$ cat src/rtl/fir_ahb_slave_pkg.sv
// ============================================================================
//  Module      : fir_ahb_pkg
//  Description : Shared constants, loader state type and byte-merge helper
//                for the FIR AHB-Lite slave front end.
//  Revision    : 1.0 - initial release
// ============================================================================
`default_nettype none

package fir_ahb_pkg;

  // htrans encodings
  localparam logic [1:0] HTRANS_IDLE   = 2'd0;
  localparam logic [1:0] HTRANS_BUSY   = 2'd1;
  localparam logic [1:0] HTRANS_NONSEQ = 2'd2;
  localparam logic [1:0] HTRANS_SEQ    = 2'd3;

  // Register map, expressed as halfword index (byte address >> 1)
  localparam logic [2:0] REG_STATUS    = 3'd0;  // 0x0
  localparam logic [2:0] REG_RESULT    = 3'd1;  // 0x2
  localparam logic [2:0] REG_SAMPLE    = 3'd2;  // 0x4
  localparam logic [2:0] REG_F0        = 3'd3;  // 0x6, F1..F3 follow at 0x8..0xC
  localparam logic [2:0] REG_NEW_COEFF = 3'd7;  // 0xE

  // Coefficient loader states
  typedef enum logic [1:0] {
    LD_IDLE = 2'd0,
    LD_LOAD = 2'd1,
    LD_HOLD = 2'd2,
    LD_WAIT = 2'd3
  } loader_state_e;

  // Merge bus write data into an existing halfword honouring byte lanes:
  // even byte address -> low lane from wdata[7:0], odd -> high lane from wdata[15:8].
  function automatic logic [15:0] merge_write(input logic [15:0] old_val,
                                              input logic [15:0] wdata,
                                              input logic        byte_en,
                                              input logic        high_byte);
    logic [15:0] r;
    r = wdata;
    if (byte_en) begin
      if (high_byte) r = {wdata[15:8], old_val[7:0]};
      else           r = {old_val[15:8], wdata[7:0]};
    end
    return r;
  endfunction

endpackage

`default_nettype wire

$ cat src/rtl/fir_ahb_slave_if.sv
// ============================================================================
//  Module      : fir_ahb_slave_if
//  Description : AHB-Lite bus bundle between master and the FIR slave.
//  Revision    : 1.0 - initial release
// ============================================================================
`default_nettype none

interface fir_ahb_slave_if;
  logic        hsel;
  logic [3:0]  haddr;
  logic [1:0]  hsize;
  logic [1:0]  htrans;
  logic        hwrite;
  logic [15:0] hwdata;
  logic [15:0] hrdata;
  logic        hresp;

  modport master (
    output hsel, haddr, hsize, htrans, hwrite, hwdata,
    input  hrdata, hresp
  );

  modport slave (
    input  hsel, haddr, hsize, htrans, hwrite, hwdata,
    output hrdata, hresp
  );
endinterface

`default_nettype wire

$ cat src/rtl/fir_ahb_slave_coefficient_loader.sv
// ============================================================================
//  Module      : coefficient_loader
//  Description : Sequences coefficients F0..F(N-1) into the filter one at a
//                time: LOAD pulse, two HOLD cycles for the filter's input
//                synchronizer, then WAIT until the filter drops modwait.
//  Revision    : 1.0 - initial release
// ============================================================================
`default_nettype none

module coefficient_loader
  import fir_ahb_pkg::*;
#(
  parameter int NUM_COEFF = 4
) (
  input  logic        clk,
  input  logic        n_rst,
  input  logic        start_i,
  input  logic        modwait_i,
  input  logic [15:0] coeff_i [NUM_COEFF],
  output logic        load_coeff_o,
  output logic [15:0] fir_coefficient_o,
  output logic        busy_o,
  output logic        done_o
);

  localparam int KW = (NUM_COEFF > 1) ? $clog2(NUM_COEFF) : 1;
  localparam logic [KW-1:0] LAST_K = KW'(NUM_COEFF - 1);

  loader_state_e state_q;
  logic [KW-1:0] k_q;
  logic          hold_q;
  logic          load_q;

  // Loader sequencer: state, coefficient index, hold counter and load strobe
  always_ff @(posedge clk or negedge n_rst) begin
    if (!n_rst) begin
      state_q <= LD_IDLE;
      k_q     <= '0;
      hold_q  <= 1'b0;
      load_q  <= 1'b0;
    end else begin
      case (state_q)
        LD_IDLE: begin
          if (start_i) begin
            state_q <= LD_LOAD;
            k_q     <= '0;
            load_q  <= 1'b1;
          end
        end
        LD_LOAD: begin
          state_q <= LD_HOLD;
          hold_q  <= 1'b0;
          load_q  <= 1'b0;
        end
        LD_HOLD: begin
          if (hold_q) state_q <= LD_WAIT;
          else        hold_q  <= 1'b1;
        end
        LD_WAIT: begin
          if (!modwait_i) begin
            if (k_q == LAST_K) begin
              state_q <= LD_IDLE;
              k_q     <= '0;
            end else begin
              k_q     <= k_q + 1'b1;
              state_q <= LD_LOAD;
              load_q  <= 1'b1;
            end
          end
        end
        default: begin
          state_q <= LD_IDLE;
          load_q  <= 1'b0;
        end
      endcase
    end
  end

  assign load_coeff_o = load_q;
  assign busy_o       = (state_q != LD_IDLE);
  // Done is combinational so NEW_COEFF clears on the same edge the FSM
  // returns to IDLE, preventing an immediate restart.
  assign done_o       = (state_q == LD_WAIT) && !modwait_i && (k_q == LAST_K);

  // Coefficient register is read live so writes during a load take effect
  always_comb begin
    fir_coefficient_o = '0;
    if (state_q != LD_IDLE) fir_coefficient_o = coeff_i[k_q];
  end

endmodule

`default_nettype wire

$ cat src/rtl/fir_ahb_slave.sv
// ============================================================================
//  Module      : fir_ahb_slave
//  Description : AHB-Lite register front end for the FIR filter: status,
//                result, sample and coefficient registers plus the sample
//                hand-off and coefficient loader control.
//  Revision    : 1.0 - initial release
// ============================================================================
`default_nettype none

module fir_ahb_slave
  import fir_ahb_pkg::*;
#(
  parameter int NUM_COEFF = 4
) (
  input  logic              clk,
  input  logic              n_rst,
  fir_ahb_slave_if.slave    bus,
  input  logic [15:0]       fir_out,
  input  logic              modwait,
  input  logic              err,
  output logic [15:0]       sample_data,
  output logic              data_ready,
  output logic [15:0]       fir_coefficient,
  output logic              load_coeff
);

  // Data-phase copies of the address-phase controls
  logic        dp_valid_q;
  logic        dp_write_q;
  logic [3:0]  dp_addr_q;
  logic [1:0]  dp_size_q;

  // Architectural registers
  logic [15:0] sample_q,  sample_d;
  logic        pending_q, pending_d;
  logic        new_coeff_q, new_coeff_d;
  logic [15:0] coeff_q [NUM_COEFF];
  logic [15:0] coeff_d [NUM_COEFF];

  logic                 addr_active;
  logic                 dp_wr;
  logic                 dp_rd;
  logic [2:0]           reg_idx;
  logic                 byte_hi;
  logic                 is_byte;
  logic                 sample_wr;
  logic [NUM_COEFF-1:0] coeff_we;
  logic                 loader_start;
  logic                 loader_busy;
  logic                 loader_done;

  assign addr_active = bus.hsel &&
                       ((bus.htrans == HTRANS_NONSEQ) || (bus.htrans == HTRANS_SEQ));

  // Capture address-phase controls for use in the following data phase
  always_ff @(posedge clk or negedge n_rst) begin
    if (!n_rst) begin
      dp_valid_q <= 1'b0;
      dp_write_q <= 1'b0;
      dp_addr_q  <= '0;
      dp_size_q  <= '0;
    end else begin
      dp_valid_q <= addr_active;
      if (addr_active) begin
        dp_write_q <= bus.hwrite;
        dp_addr_q  <= bus.haddr;
        dp_size_q  <= bus.hsize;
      end
    end
  end

  assign dp_wr     = dp_valid_q && dp_write_q;
  assign dp_rd     = dp_valid_q && !dp_write_q;
  assign reg_idx   = dp_addr_q[3:1];
  assign byte_hi   = dp_addr_q[0];
  assign is_byte   = (dp_size_q == 2'd0);
  assign sample_wr = dp_wr && (reg_idx == REG_SAMPLE);

  // STATUS and RESULT are read-only; writing them is an error response
  assign bus.hresp = dp_wr && ((reg_idx == REG_STATUS) || (reg_idx == REG_RESULT));

  generate
    for (genvar gi = 0; gi < NUM_COEFF; gi++) begin : g_coeff_we
      assign coeff_we[gi] = dp_wr && (reg_idx == 3'(REG_F0 + gi));
    end
  endgenerate

  // A pending sample has priority over starting a coefficient load
  assign data_ready   = pending_q && !loader_busy;
  assign loader_start = new_coeff_q && !modwait && !pending_q;

  // Next-state for registers written from the bus or by the loader
  always_comb begin
    sample_d    = sample_q;
    pending_d   = pending_q;
    new_coeff_d = new_coeff_q;
    coeff_d     = coeff_q;

    if (sample_wr) sample_d = merge_write(sample_q, bus.hwdata, is_byte, byte_hi);

    if (data_ready) pending_d = 1'b0;
    if (sample_wr)  pending_d = 1'b1;

    if (loader_done) begin
      new_coeff_d = 1'b0;
    end else if (dp_wr && (reg_idx == REG_NEW_COEFF) && !loader_busy) begin
      // Only bit0 is stored, so a high-byte write leaves it alone
      new_coeff_d = (is_byte && byte_hi) ? new_coeff_q : bus.hwdata[0];
    end

    for (int i = 0; i < NUM_COEFF; i++) begin
      if (coeff_we[i]) coeff_d[i] = merge_write(coeff_q[i], bus.hwdata, is_byte, byte_hi);
    end
  end

  // Register storage, updated at the end of the write data phase
  always_ff @(posedge clk or negedge n_rst) begin
    if (!n_rst) begin
      sample_q    <= '0;
      pending_q   <= 1'b0;
      new_coeff_q <= 1'b0;
      for (int i = 0; i < NUM_COEFF; i++) coeff_q[i] <= '0;
    end else begin
      sample_q    <= sample_d;
      pending_q   <= pending_d;
      new_coeff_q <= new_coeff_d;
      for (int i = 0; i < NUM_COEFF; i++) coeff_q[i] <= coeff_d[i];
    end
  end

  // Read mux driven from the registered address; zero outside a read data phase
  always_comb begin
    bus.hrdata = '0;
    if (dp_rd) begin
      case (reg_idx)
        REG_STATUS:    bus.hrdata = {7'd0, err, 7'd0, (modwait || loader_busy || pending_q)};
        REG_RESULT:    bus.hrdata = fir_out;
        REG_SAMPLE:    bus.hrdata = sample_q;
        REG_NEW_COEFF: bus.hrdata = {15'd0, new_coeff_q};
        default: begin
          for (int i = 0; i < NUM_COEFF; i++) begin
            if (reg_idx == 3'(REG_F0 + i)) bus.hrdata = coeff_q[i];
          end
        end
      endcase
    end
  end

  assign sample_data = sample_q;

  coefficient_loader #(
    .NUM_COEFF (NUM_COEFF)
  ) u_loader (
    .clk               (clk),
    .n_rst             (n_rst),
    .start_i           (loader_start),
    .modwait_i         (modwait),
    .coeff_i           (coeff_q),
    .load_coeff_o      (load_coeff),
    .fir_coefficient_o (fir_coefficient),
    .busy_o            (loader_busy),
    .done_o            (loader_done)
  );

endmodule

`default_nettype wire

$ cat src/flat_wrapper.sv
// flat-port wrapper written by rule: the top's interface ports become plain ports
module fir_ahb_slave_flat import fir_ahb_pkg::*;
#(
  parameter int NUM_COEFF = 4
)
  (clk, n_rst, fir_out, modwait, err, sample_data, data_ready, fir_coefficient, load_coeff, bus_hsel, bus_haddr, bus_hsize, bus_htrans, bus_hwrite, bus_hwdata, bus_hrdata, bus_hresp);
  fir_ahb_slave_if bus_i ();
  input  logic clk;
  input  logic n_rst;
  input  logic [15:0] fir_out;
  input  logic modwait;
  input  logic err;
  output logic [15:0] sample_data;
  output logic data_ready;
  output logic [15:0] fir_coefficient;
  output logic load_coeff;
  input wire logic [$bits(bus_i.hsel)-1:0] bus_hsel;
  input wire logic [$bits(bus_i.haddr)-1:0] bus_haddr;
  input wire logic [$bits(bus_i.hsize)-1:0] bus_hsize;
  input wire logic [$bits(bus_i.htrans)-1:0] bus_htrans;
  input wire logic [$bits(bus_i.hwrite)-1:0] bus_hwrite;
  input wire logic [$bits(bus_i.hwdata)-1:0] bus_hwdata;
  output wire logic [$bits(bus_i.hrdata)-1:0] bus_hrdata;
  output wire logic [$bits(bus_i.hresp)-1:0] bus_hresp;
  assign bus_i.hsel = bus_hsel;
  assign bus_i.haddr = bus_haddr;
  assign bus_i.hsize = bus_hsize;
  assign bus_i.htrans = bus_htrans;
  assign bus_i.hwrite = bus_hwrite;
  assign bus_i.hwdata = bus_hwdata;
  assign bus_hrdata = bus_i.hrdata;
  assign bus_hresp = bus_i.hresp;
  fir_ahb_slave #(.NUM_COEFF(NUM_COEFF)) u_core (.clk(clk), .n_rst(n_rst), .bus(bus_i), .fir_out(fir_out), .modwait(modwait), .err(err), .sample_data(sample_data), .data_ready(data_ready), .fir_coefficient(fir_coefficient), .load_coeff(load_coeff));
endmodule
$ cat config.mk
export PLATFORM = asap7
export DESIGN_NAME = fir_ahb_slave_flat
export DESIGN_NICKNAME = d
export VERILOG_FILES = /design/src/rtl/fir_ahb_slave_pkg.sv /design/src/rtl/fir_ahb_slave_if.sv /design/src/rtl/fir_ahb_slave_coefficient_loader.sv /design/src/rtl/fir_ahb_slave.sv /design/src/flat_wrapper.sv
export SDC_FILE = /design/constraint.sdc
export NUM_CORES = 1
export LEC_CHECK = 0
export ABC_AREA = 0
export BUFFER_PORTS_ARGS = -buffer_cell BUFx2_ASAP7_75t_R
export CAP_MARGIN = 20
export CORE_ASPECT_RATIO = 0.5
export CORE_MARGIN = 2
export CORE_UTILIZATION = 53
export CORNER = BC
export DETAILED_ROUTE_END_ITERATION = 12
export GPL_TIMING_DRIVEN = 1
export PLACE_DENSITY = 0.8
export SLEW_MARGIN = 20
export SYNTH_ARGS = -nofsm -noshare
export SYNTH_HDL_FRONTEND = slang
export SYNTH_SLANG_ARGS = --single-unit
$ cat constraint.sdc
# times in ps, capacitances in fF
create_clock -name clk -period 190 [get_ports clk]
set_input_delay 38 -clock clk [delete_from_list [all_inputs] [get_ports clk]]
set_output_delay 38 -clock clk [all_outputs]
set_load 1 [all_outputs]
Yosys cells after proc, flatten, opt, wreduce, memory -nomap -nowiden
Index checks and enable logic that the tools add are counted.
- bits in registers: 96
- latch bits: 0
- RAM bits: 0
- ROM bits: 0
- input port bits: 46
- output and inout port bits: 51
- word-level logic and storage cells: 122
- memories kept: 0
- $add $sub $neg: 1
- multipliers: 0
- divide/modulo/power cells: 0
- order comparisons: 1
- equality and inequality tests: 20
- shift-type cells: 0
- multiplexer cells: 31
- bitwise operators: 1
- reduce and logical (&&, ||, !) cells: 48
- operators by type and width (kind ; count):
    $mux 16 ; 10
    $pmux 16 s4 ; 1
    $bmux 16 s2 ; 1
    $reduce_and 2->1 ; 11
    $logic_and 1x1->1 ; 17
    $eq 3x3->1 const B ; 4
    $mux 2 ; 6
    $eq 2x2->1 const B ; 5
    $reduce_bool 2->1 ; 5
    $mux 1 ; 9
    $ne 2x2->1 const B ; 4
    $pmux 2 s4 ; 1
    $eq 3x2->1 const B ; 2
    $ne 2x1->1 const B ; 3
    $reduce_and 3->1 ; 2
    $logic_not 1->1 ; 4
    $logic_not 2->1 ; 2
    $logic_or 1x1->1 ; 4
    $pmux 2 s2 ; 1
    $reduce_and 4->1 ; 1
    $eq 3x1->1 const B ; 1
    $ge 3x3->1 const B ; 1
    $logic_not 3->1 ; 1
    $not 2->3 ; 1
    5 further kinds ; 5

Longest topological paths before layout
Gate-level depths: netlist (run 1).
- depth after elaboration: 7
- gate-level depth with buffers: 7

Hierarchy
From an unflattened synthesis (run 1), not the netlist that was laid out.
- cell total of the unflattened synthesis: 738
- area, all modules: 94.347 µm²
- by module, submodules not included (module ; times used ; cells each ; area an instance (µm²)):
    fir_ahb_slave ; 1 ; 576 ; 77.332
    coefficient_loader ; 1 ; 162 ; 17.015

Worst setup path after synthesis (run 1)
No wires, ideal clock.
- path kind: reg-to-output
- start point: register u_core.dp_addr_q[3]
- end point: output bus_hrdata[1]
- data arrival time: 168.2 ps
- required time: 152.0 ps
- slack: -16.2 ps
- stages on the path, launching flop included: 7
- buffers on the path: 2
- cells stage by stage: DFFASRHQNx1 BUFx6f BUFx6f AND2x2 OA211x2 AO221x1 OA21x2
- longest elaborated chain between the ends: 7
- RTL lines (element ; RTL line ; text):
    from (decl) ; fir_ahb_slave.sv:30 ; logic [3:0] dp_addr_q;
    from (signal assigned) ; fir_ahb_slave.sv:66 ; dp_addr_q <= bus.haddr;
    $eq 3x2->1 ; fir_ahb_slave.sv:142 ; if (reg_idx == 3'(REG_F0 + i)) bus.hrdata = coeff_q[i];
    $mux 16 (4 in a row) ; fir_ahb_slave.sv:142 ;
    $pmux 16 s4 (*) ; fir_ahb_slave.sv:135 ; case (reg_idx)
    $mux 16 (*) ; fir_ahb_slave.sv:134 ; if (dp_rd) begin
    to (decl) ; flat_wrapper.sv:23 ; output wire logic [$bits(bus_i.hrdata)-1:0] bus_hrdata;
Every way passes the cells marked *; elsewhere a longest branch is shown, timed or not.

Worst setup path after layout (run 1)
- start point: register u_core.dp_addr_q[3]
- end point: output bus_hrdata[15]
Same word-level chain as after synthesis.

==> results of run 1 <==
repair_timing:
item / 4_1_cts / 5_1_grt
gates resized for setup: 91 / 40
pin swaps: 38 / 16
hold buffers: 1 / 4
setup endpoints to repair: 83 / 113
setup buffers: 19 / 18
endpoints found under the hold margin: 7 / 4
cloned: 13 / 1
cell families (layout without fill, tap and decap cells):
kind of cell / Yosys count / in the layout / share of synthesized area
AOI/OAI and AO/OA: 235 / 236 / 0.309
and+or+nand+nor: 161 / 161 / 0.166
buffers and inverters: 124 / 296 / 0.102
DFF: 96 / 96 / 0.419
adders and majority gates: 1 / 1 / 0.00151
other: 1 / 96 / 0.000504
xor gates and xnor gates: 1 / 1 / 0.00185
path summary, 6_finish.rpt:
path | start | to | slack, ps | cells past startpoint
setup / recovery | u_core.dp_addr_q[3] | bus_hrdata[15] | -71 | 7
hold / removal | bus_hwdata[12] | u_core.sample_data[12] | 3 | 2
setup reg to reg | u_core.dp_addr_q[2] | u_core.coeff_q[8] | -17 | 8
hold reg to reg | u_core.u_loader.load_coeff_o | u_core.u_loader.load_coeff_o | 41 | 1
max in group asynchronous | n_rst | u_core.coeff_q[18] | 119 | 3
min in group asynchronous | n_rst | u_core.u_loader.load_coeff_o | 8 | 2
worst reg2reg max path, delay by kind of cell (launching register included):
family                 cells  stage delay, ps
AO/OA/AOI/OAI              1              17
buffers and inverters      5              82
flip-flops                 1              44
AND/OR/NAND/NOR            2              52
sequential cells by signal, indices dropped and copies added, names as in the netlist:
name                          flops
u_core.u_loader.hold_q            1
u_core.dp_size_q                  2
u_core.u_loader.k_q               2
u_core.coeff_q                   64
u_core.dp_write_q                 1
u_core.new_coeff_q                1
u_core.pending_q                  1
u_core.dp_valid_q                 1
u_core.u_loader.load_coeff_o      1
u_core.u_loader.state_q           2
u_core.dp_addr_q                  4
u_core.sample_data               16
cells in the mapped netlist:
library cell	number
OR3x1	10
TIEHIx1	1
BUFx3	9
NOR2x1	10
BUFx6f	9
AND2x2	11
AOI21x1	19
OA21x2	70
NAND2x1	86
BUFx12f	5
OA222x2	2
AND3x4	1
AND4x1	1
AO21x1	49
INVx2	2
INVx1	70
OAI22x1	15
MAJx2	1
OAI21x1	2
BUFx2	25
OR5x1	5
OA31x2	11
AND3x1	33
BUFx4f	2
NAND2x2	1
OR2x2	3
XNOR2x2	1
INVx3	1
AO32x1	23
AOI22x1	1
INVx5	1
OA211x2	38
AO221x1	5
DFFASRHQNx1	96
power groups by stage:
stage / registers [mW] / logic (mW) / clock network [mW]
final: 1.50 / 2.27 / 0.459
after global routing: 1.52 / 2.36 / 0.474
after CTS: 1.47 / 2.20 / 0.453
after detailed placement: 1.48 / 1.94 / 0
after global placement: 1.47 / 1.92 / 0
after floorplan: 1.44 / 1.50 / 0
area by class of cell:
| type | instances | share of cell area |
|---|---|---|
| tie cells | 96 | 0.0375 |
| multi-input cells | 399 | 0.395 |
| clock inverters | 4 | 0.00299 |
| flip-flops and latches | 96 | 0.325 |
| inverters | 74 | 0.0306 |
| well taps | 64 | 0.0167 |
| repair buffers | 207 | 0.180 |
| clock buffers | 11 | 0.0118 |
per-layer routing:
layer	GRT usage	wire [µm]
M7	0.000817	0
M6	0	0
M5	0.0238	93
M4	0.0384	433
M3	0.199	1170
M2	0.224	767
stage by stage:
| stage | area (µm²) | instances | hold WS, ps |
|---|---|---|---|
| after detailed placement | 101 | 882 | 41.0 |
| after global routing | 112 | 951 | 2.33 |
| after floorplan | 91.4 | 714 | 21.1 |
| after CTS | 108 | 930 | 0.139 |
| final | 112 | 951 | 2.99 |
| after global placement | 101 | 882 | 40.7 |
==> out/metrics.yaml, run 1 <==
outcome: "finished with violations"
violations: "negative setup slack"
worst_pin_slew_ps: 93.3
syn2layout_area_growth_pct: 29.0
start_util: 0.557
synth_cells: 619
max_freq_ghz: 3.84
postLayoutCoreUtil: 0.719
layout_common_cells: "96 x DFFASRHQNx1, 96 x TIEHIx1, 90 x BUFx3"
grt_overflow: 0
pin_count: 97
place_congestion: 0.588
drc: 0
start_kind: "register"
path_common_cell: "BUFx3"
critical_path.cell_chain: "BUFx2 -> BUFx3 -> AND2x2 -> OA211x2 -> AO221x1 -> OA21x2 -> BUFx3"
synth_top_area_cell: "DFFASRHQNx1"
ys_warn_count: 1
clk_latency_ps: 50
synth_top_area_share: 0.419
dr.pass1.iters: 6
drtIter0Drc: 234
finClkSkew_ps: 3.42
timing.final.crit_share: 1.37
max-slew-margin-rel: 0.708
die_width_um: 22.1
wl_per_cell_um: 2.59
crit_type: "reg2out"
hp-class: "in2reg"
ant_nets: 0
clock_sinks: 96
ir_drop_v: 0.0104
cts.clk_slew.worst_paths_ps: 24
worst_ep_required_time_ps: 152
via_count: 7414
syn-cell-area_um2: 86.8
fillers: 755
portBuffers: 95
synth.distinct_cells: 34
worst-path-buf-inv: 3
rows: 32
routed_wirelength_mm: 2.47
design.core.area_um2: 156
avgSynthCellArea_um2: 0.140
grt_pass1_wl_mm: 3.62
finalWorstSetupSlack_ps: -70.6
dieHeight_um: 13.0
clockBufferDepth: 2
fin_crit_ps: 261
multi_input_area_um2: 44.3
total_power_mw: 4.24
synth_seq_cells: 96
p_int_mw: 2.63
synth_seq_area_share: 0.419
cts_max_level: 3
cp_slowest_cell: "DFFASRHQNx1"
rsz0062_at_grt: "yes"
maxCapViolCount: 0
hpwlAfterDp_mm: 1.61
seq_power_share: 0.355
cts_tree: "built"
switchingPower_mw: 1.61
end_kind: "output pin"
drive_gt1_frac: 0.457
leakagePower_nw: 63.8
antenna_cells: 0
cts_root_buf: "BUFx4"
setup_viol: 65
swShare: 0.380
finalNetCount: 929
drt-vias-per-instance: 7.80
dieArea_um2: 288
p_clk_frac: 0.108
critPathMaxFanout: 4
grt_start_max_net_pins: 29
slew_viol_final: 0
final-hold-violation-count: 0
path_delay_family: "compound AO/OA/AOI/OAI gates"
synth_area_leaders: "DFFASRHQNx1 42%, NAND2x1 8.7%, OA21x2 8.2%, OA211x2 5.1%, AO21x1 4.9%"
seq_area_um2: 36.4
power_density_nw_per_um2: 37800
fin_setup_tns_ps: -2295
place_ws_ps: -20.8
cts_buffers: 9
crit_arrival_ps: 223
cpPeakStageDelay_ps: 48
grt_usage: 0.0997
first_global_vias: 6447
pwr-share-comb: 0.537
(Power assumes the default switching activity.)
==> run 2, diff against run 1 <==
Settings changed: PLACE_DENSITY 0.8 to 0.79.
==> out/metrics.yaml, run 2 (synthesized netlist as in run 1, its figures left out) <==
final_common_cell: "BUFx3"
max_freq_ghz: 3.82  # was 3.84 GHz
largest_register_ffs: 64  # unchanged
portBuffers: 95  # unchanged
finalNetCount: 941  # was 929
finalWorstSetupSlack_ps: -72.1  # was -70.6 ps
start_kind: "register"  # unchanged
cts.clk_slew.worst_paths_ps: 24  # about the same
ant_nets: 0  # unchanged
p_int_mw: 2.62  # was 2.63 mW
swShare: 0.377  # was 0.380
total_power_mw: 4.21  # was 4.24 mW
dieHeight_um: 13.0  # unchanged
worst_ep_required_time_ps: 152  # about the same
worst_pin_slew_ps: 88.1  # was 93.3 ps
cts_root_buf: "BUFx4"  # unchanged
ir_drop_v: 0.00982  # was 0.0104 V
design.core.area_um2: 156  # unchanged
grt_usage: 0.0993  # was 0.0997
syn2layout_area_growth_pct: 29.8  # was 29.0%
drc: 0  # unchanged
routed_wirelength_mm: 2.42  # was 2.47 mm
worstRegToRegCells: 7  # was 8
rows: 32  # unchanged
instances_no_fill: 964  # was 951
dr.pass1.iters: 4  # was 6
ff2ff_setup_slack_ps: -18  # was -17 ps
p_clk_frac: 0.103  # was 0.108
start_util: 0.557  # unchanged
switchingPower_mw: 1.59  # was 1.61 mW
fin_crit_ps: 262  # was 261 ps
crit_arrival_ps: 224  # was 223 ps
critPathMaxFanout: 6  # was 4
via_count: 7407  # was 7414
end_kind: "output pin"  # unchanged
rr_startpoint: "u_core.dp_write_q"  # was u_core.dp_addr_q[2]
drtIter0Drc: 225  # was 234
final_area_um2: 113  # was 112 µm²
pwr-share-comb: 0.544  # was 0.537
seq_power_share: 0.353  # was 0.355
first_global_vias: 6600  # was 6447
reg2reg_to: "u_core.coeff_q[41]"  # was u_core.coeff_q[8]
largest_register: "u_core.coeff_q"  # unchanged
grt_start_max_net_pins: 30  # was 29
maxCapViolCount: 0  # unchanged
grt_overflow: 0  # unchanged
whs_endpoint: "u_core.sample_data[2]"  # was u_core.sample_data[12]
hold_depth: 2  # unchanged
dpl.cell_count: 897  # was 882
fillers: 740  # was 755
layout_common_cells: "102 x BUFx3, 96 x DFFASRHQNx1, 96 x TIEHIx1"  # was 96 x DFFASRHQNx1, 96 x TIEHIx1, 90 x BUFx3
max-slew-margin-rel: 0.725  # was 0.708
hpwlAfterDp_mm: 1.64  # was 1.61 mm
dpl_cell_area_um2: 102  # was 101 µm²
hold_start: "bus_hwdata[2]"  # was bus_hwdata[12]
clockBufferDepth: 2  # unchanged
power_density_nw_per_um2: 37400  # was 37800 nW/µm²
timing.final.crit_share: 1.38  # was 1.37
dieArea_um2: 288  # unchanged
clk_latency_ps: 51  # was 50 ps
pin_count: 97  # unchanged
rsz0062_at_grt: "yes"  # unchanged
cts_buffers: 9  # unchanged
violations: "negative setup slack"  # unchanged
finClkSkew_ps: 4.30  # was 3.42 ps
grt_pass1_wl_mm: 3.61  # was 3.62 mm
leakagePower_nw: 64.4  # was 63.8 nW
outcome: "finished with violations"  # unchanged
slew_viol_final: 0  # unchanged
drive_gt1_frac: 0.459  # was 0.457
cts_tree: "built"  # unchanged
hp-class: "in2reg"  # unchanged
final-hold-violation-count: 0  # unchanged
antenna_cells: 0  # unchanged
die_width_um: 22.1  # unchanged
place_congestion: 0.608  # was 0.588
setup_viol: 82  # was 65
clock_sinks: 96  # unchanged
wl_per_cell_um: 2.51  # was 2.59 µm
drt-vias-per-instance: 7.68  # was 7.80
cts_max_level: 3  # unchanged
crit_type: "reg2out"  # unchanged
run 2: worst max path at each step:
| stage | startpoint | end | slack [ps] | cells past startpoint |
|---|---|---|---|---|
| after floorplan | u_core.dp_addr_q[3] | bus_hrdata[1] | -13 | 6 |
| after global placement | u_core.dp_addr_q[2] | bus_hrdata[0] | -20 | 6 |
| after detailed placement | u_core.dp_addr_q[2] | bus_hrdata[0] | -22 | 6 |
| after CTS | u_core.dp_addr_q[1] | bus_hrdata[0] | -70 | 6 |
| after global routing | u_core.dp_addr_q[2] | bus_hrdata[8] | -78 | 8 |
| final | u_core.dp_addr_q[2] | bus_hrdata[11] | -72 | 7 |
run 2: stage by stage:
| stage | util | TNS (ps) | hold slack, ps | setup WS, ps |
|---|---|---|---|---|
| 4_1_cts | 0.699 | -2324 | 0.745 | -69.6 |
| 2_1_floorplan | - | -140 | 21.1 | -13.2 |
| 3_5_place_dp | 0.654 | -438 | 40.7 | -21.6 |
| 5_1_grt | 0.723 | -2798 | 0.959 | -77.9 |
| 3_3_place_gp | 0.654 | -387 | 40.6 | -20.4 |
| 6_report | 0.723 | -2551 | 1.65 | -72.1 |
run 2: final cells by class:
class	instances	area [µm²]	area share
Tie cell	96	4.20	0.0373
Timing Repair Buffer	219	20.9	0.186
Multi-Input combinational cell	399	44.3	0.393
Clock buffer	12	1.24	0.0110
Sequential cell	96	36.4	0.323
Inverter	74	3.37	0.0299
Clock inverter	4	0.350	0.00311
Tap cell	64	1.87	0.0166
run 2: metal layers:
layer  routed length (µm)  up-vias  GRT usage  part of all wire
M3                   1150      723      0.198              0.48
M1                      -     2617          -                 -
M4                    410      100     0.0345              0.17
M7                      0        -          0                 0
M2                    772     3967      0.226              0.32
M5                     87        0     0.0252             0.036
M6                      0        0          0                 0
run 2: worst max-delay path, stage by stage, from the launching register on:
cell,delay (ps)
DFFASRHQNx1,47
BUFx3,21
BUFx6f,15
OR3x1,21
BUFx6f,16
OAI22x1,11
OA31x2,25
BUFx3,13
run 2: power by group through the flow:
stage | sequential, mW | combinational, mW | clock (mW)
3_5_place_dp | 1.47 | 1.99 | 0
5_1_grt | 1.50 | 2.38 | 0.456
4_1_cts | 1.46 | 2.21 | 0.433
2_1_floorplan | 1.44 | 1.50 | 0
6_report | 1.48 | 2.29 | 0.433
3_3_place_gp | 1.47 | 1.96 | 0
run 2: repair_timing:
item | 4_1_cts | 5_1_grt
hold buffers | 3 | 2
gates cloned | 10 | 0
setup buffers | 24 | 14
endpoints found under the setup margin | 111 | 109
gates resized for setup | 78 | 52
hold endpoints to repair | 13 | 2
pin swaps | 39 | 43
==> run 3, diff against run 2 <==
Clock period 190 ps to 220 ps, I/O delays scaled along.
==> out/metrics.yaml, run 3 (synthesized netlist as in run 1, its figures left out) <==
grt_pass1_wl_mm: 3.45  # was 3.61 mm
ff2ff_setup_slack_ps: 5  # was -18 ps
rsz0062_at_grt: "yes"  # unchanged
seq_power_share: 0.364  # was 0.353
drc: 0  # unchanged
start_util: 0.557  # unchanged
critical_path.cell_chain: "BUFx6f -> BUFx6f -> BUFx6f -> OR3x1 -> INVx1 -> OA21x2 -> OA31x2 -> BUFx3"  # was BUFx3 -> BUFx6f -> OR3x1 -> BUFx6f -> OAI22x1 -> OA31x2 -> BUFx3
cts.clk_slew.worst_paths_ps: 24  # about the same
worst_pin_slew_ps: 95.6  # was 88.1 ps
cp_slowest_cell: "DFFASRHQNx1"  # unchanged
path_delay_family: "buffers and inverters"  # unchanged
cpPeakStageDelay_ps: 45  # was 47 ps
pin_count: 97  # unchanged
finalWorstSetupSlack_ps: -46.2  # was -72.1 ps
hpwlAfterDp_mm: 1.60  # was 1.64 mm
cts_max_level: 3  # unchanged
start_kind: "register"  # unchanged
cts_hold_buf: 0  # was 3
largest_register: "u_core.coeff_q"  # unchanged
cts_buffers: 9  # unchanged
largest_register_ffs: 64  # unchanged
crit_type: "reg2out"  # unchanged
seq_area_um2: 36.4  # unchanged
dieHeight_um: 13.0  # unchanged
finalNetCount: 886  # was 941
gr-max-usage-layer: "M2"  # unchanged
m3_usage: 0.181  # was 0.198
cts_root_buf: "BUFx4"  # unchanged
grt_overflow: 0  # unchanged
dr.pass1.iters: 4  # unchanged
p_clk_frac: 0.110  # was 0.103
final-hold-violation-count: 0  # unchanged
setup_viol: 32  # was 82
swShare: 0.383  # was 0.377
hp-class: "in2async"  # was in2reg
pwr-share-comb: 0.527  # was 0.544
power_density_nw_per_um2: 33300  # was 37400 nW/µm²
routed_wirelength_mm: 2.30  # was 2.42 mm
switchingPower_mw: 1.33  # was 1.59 mW
antenna_cells: 0  # unchanged
worst_ep_required_time_ps: 176  # was 152 ps
syn2layout_area_growth_pct: 20.6  # was 29.8%
worst-path-buf-inv: 5  # was 4
outcome: "finished with violations"  # unchanged
via_count: 7095  # was 7407
first_global_vias: 6248  # was 6600
clk_latency_ps: 51  # about the same
globalRoutem4Util: 0.0272  # was 0.0345
drtIter0Drc: 313  # was 225
grt_usage: 0.0947  # was 0.0993
critPathMaxFanout: 8  # was 6
ir_drop_v: 0.00823  # was 0.00982 V
drive_gt1_frac: 0.394  # was 0.459
dieArea_um2: 288  # unchanged
crit_arrival_ps: 222  # was 224 ps
portBuffers: 95  # unchanged
p_int_mw: 2.15  # was 2.62 mW
worstRegToRegCells: 7  # unchanged
ant_nets: 0  # unchanged
die_width_um: 22.1  # unchanged
timing.final.crit_share: 1.21
use_m2: 0.228  # was 0.226
slew_viol_final: 0  # unchanged
path_common_cell: "BUFx6f"
drt-vias-per-instance: 7.81  # was 7.68
design.core.area_um2: 156  # unchanged
maxCapViolCount: 0  # unchanged
finClkSkew_ps: 4.86  # was 4.30 ps
clockBufferDepth: 2  # unchanged
end_kind: "output pin"  # unchanged
postLayoutCoreUtil: 0.672  # was 0.723
place_ws_ps: -0.731  # was -21.6 ps
reg2reg_to: "u_core.coeff_q[1]"  # was u_core.coeff_q[41]
rr_startpoint: "u_core.dp_addr_q[1]"  # was u_core.dp_write_q
max_freq_ghz: 3.76
wl_per_cell_um: 2.52  # was 2.51 µm
leakagePower_nw: 54.6  # was 64.4 nW
violations: "negative setup slack"  # unchanged
max-slew-margin-rel: 0.701  # was 0.725
clock_sinks: 96  # unchanged
cts_tree: "built"  # unchanged
multi_input_area_um2: 42.1  # was 44.3 µm²
fillers: 787  # was 740
place_congestion: 0.603  # was 0.608
grt_start_max_net_pins: 29  # was 30
layout_common_cells: "96 x DFFASRHQNx1, 96 x TIEHIx1, 84 x NAND2x1"  # was 102 x BUFx3, 96 x DFFASRHQNx1, 96 x TIEHIx1
total_power_mw: 3.48  # was 4.21 mW
rows: 32  # unchanged
fin_crit_ps: 266
run 3: cell count changes in the layout (fill, tap and decap cells not counted), moves of 5 or more:
cell     before  now
BUFx3       102   68
NAND2x1      62   84
NAND2x2      25    3
BUFx6f       39   22
AND2x2        3    8
AND2x4        8    3
run 3: layout make-up:
type,count,share of cell area
tap,64,0.0178
tie,96,0.0401
clock inverter,5,0.00446
inverter,74,0.0330
sequential,96,0.348
multi-input combinational,398,0.402
timing repair buffer,163,0.141
timing repair inverter,2,0.00195
clock buffer,11,0.0111
run 3: power groups by stage:
stage               clock network [mW]  registers, mW  logic [mW]
floorplan                            0           1.25        1.29
global placement                     0           1.27        1.63
detailed placement                   0           1.28        1.64
global route                     0.400           1.28        1.91
CTS                              0.381           1.26        1.81
finish                           0.382           1.27        1.83
run 3: stage by stage:
step	instances	hold WS (ps)	setup TNS, ps	instance area, µm²
2_1_floorplan	714	27.1	0	90.9
3_3_place_gp	866	40.9	0	98.7
3_5_place_dp	866	40.7	-1.36	98.7
4_1_cts	904	3.22	-1162	104
5_1_grt	909	2.35	-1374	105
6_report	909	2.66	-1212	105
run 3: how the worst max path moves through the flow:
stage                     endpoint  slack [ps]  cells after the start           startpoint
finish               bus_hrdata[8]         -46                      8  u_core.dp_addr_q[2]
global route         bus_hrdata[8]         -51                      8  u_core.dp_addr_q[2]
CTS                  bus_hrdata[8]         -45                      6  u_core.dp_addr_q[1]
detailed placement  bus_hrdata[12]        -0.7                      6  u_core.dp_addr_q[1]
global placement    bus_hrdata[12]         0.3                      6  u_core.dp_addr_q[1]
floorplan            bus_hrdata[1]           8                      6  u_core.dp_addr_q[3]
run 3: per-layer routing:
| metal | wire length, µm | vias up |
|---|---|---|
| M3 | 1050 | 659 |
| M7 | 0 | - |
| M5 | 92 | 0 |
| M6 | 0 | 0 |
| M2 | 782 | 3852 |
| M1 | - | 2505 |
| M4 | 369 | 79 |
run 3: repair_timing:
action / CTS / global route
cloned: 7 / 1
setup endpoints to repair: 32 / 33
pin swaps: 28 / 33
resized for setup: 60 / 13
setup buffers: 15 / 5
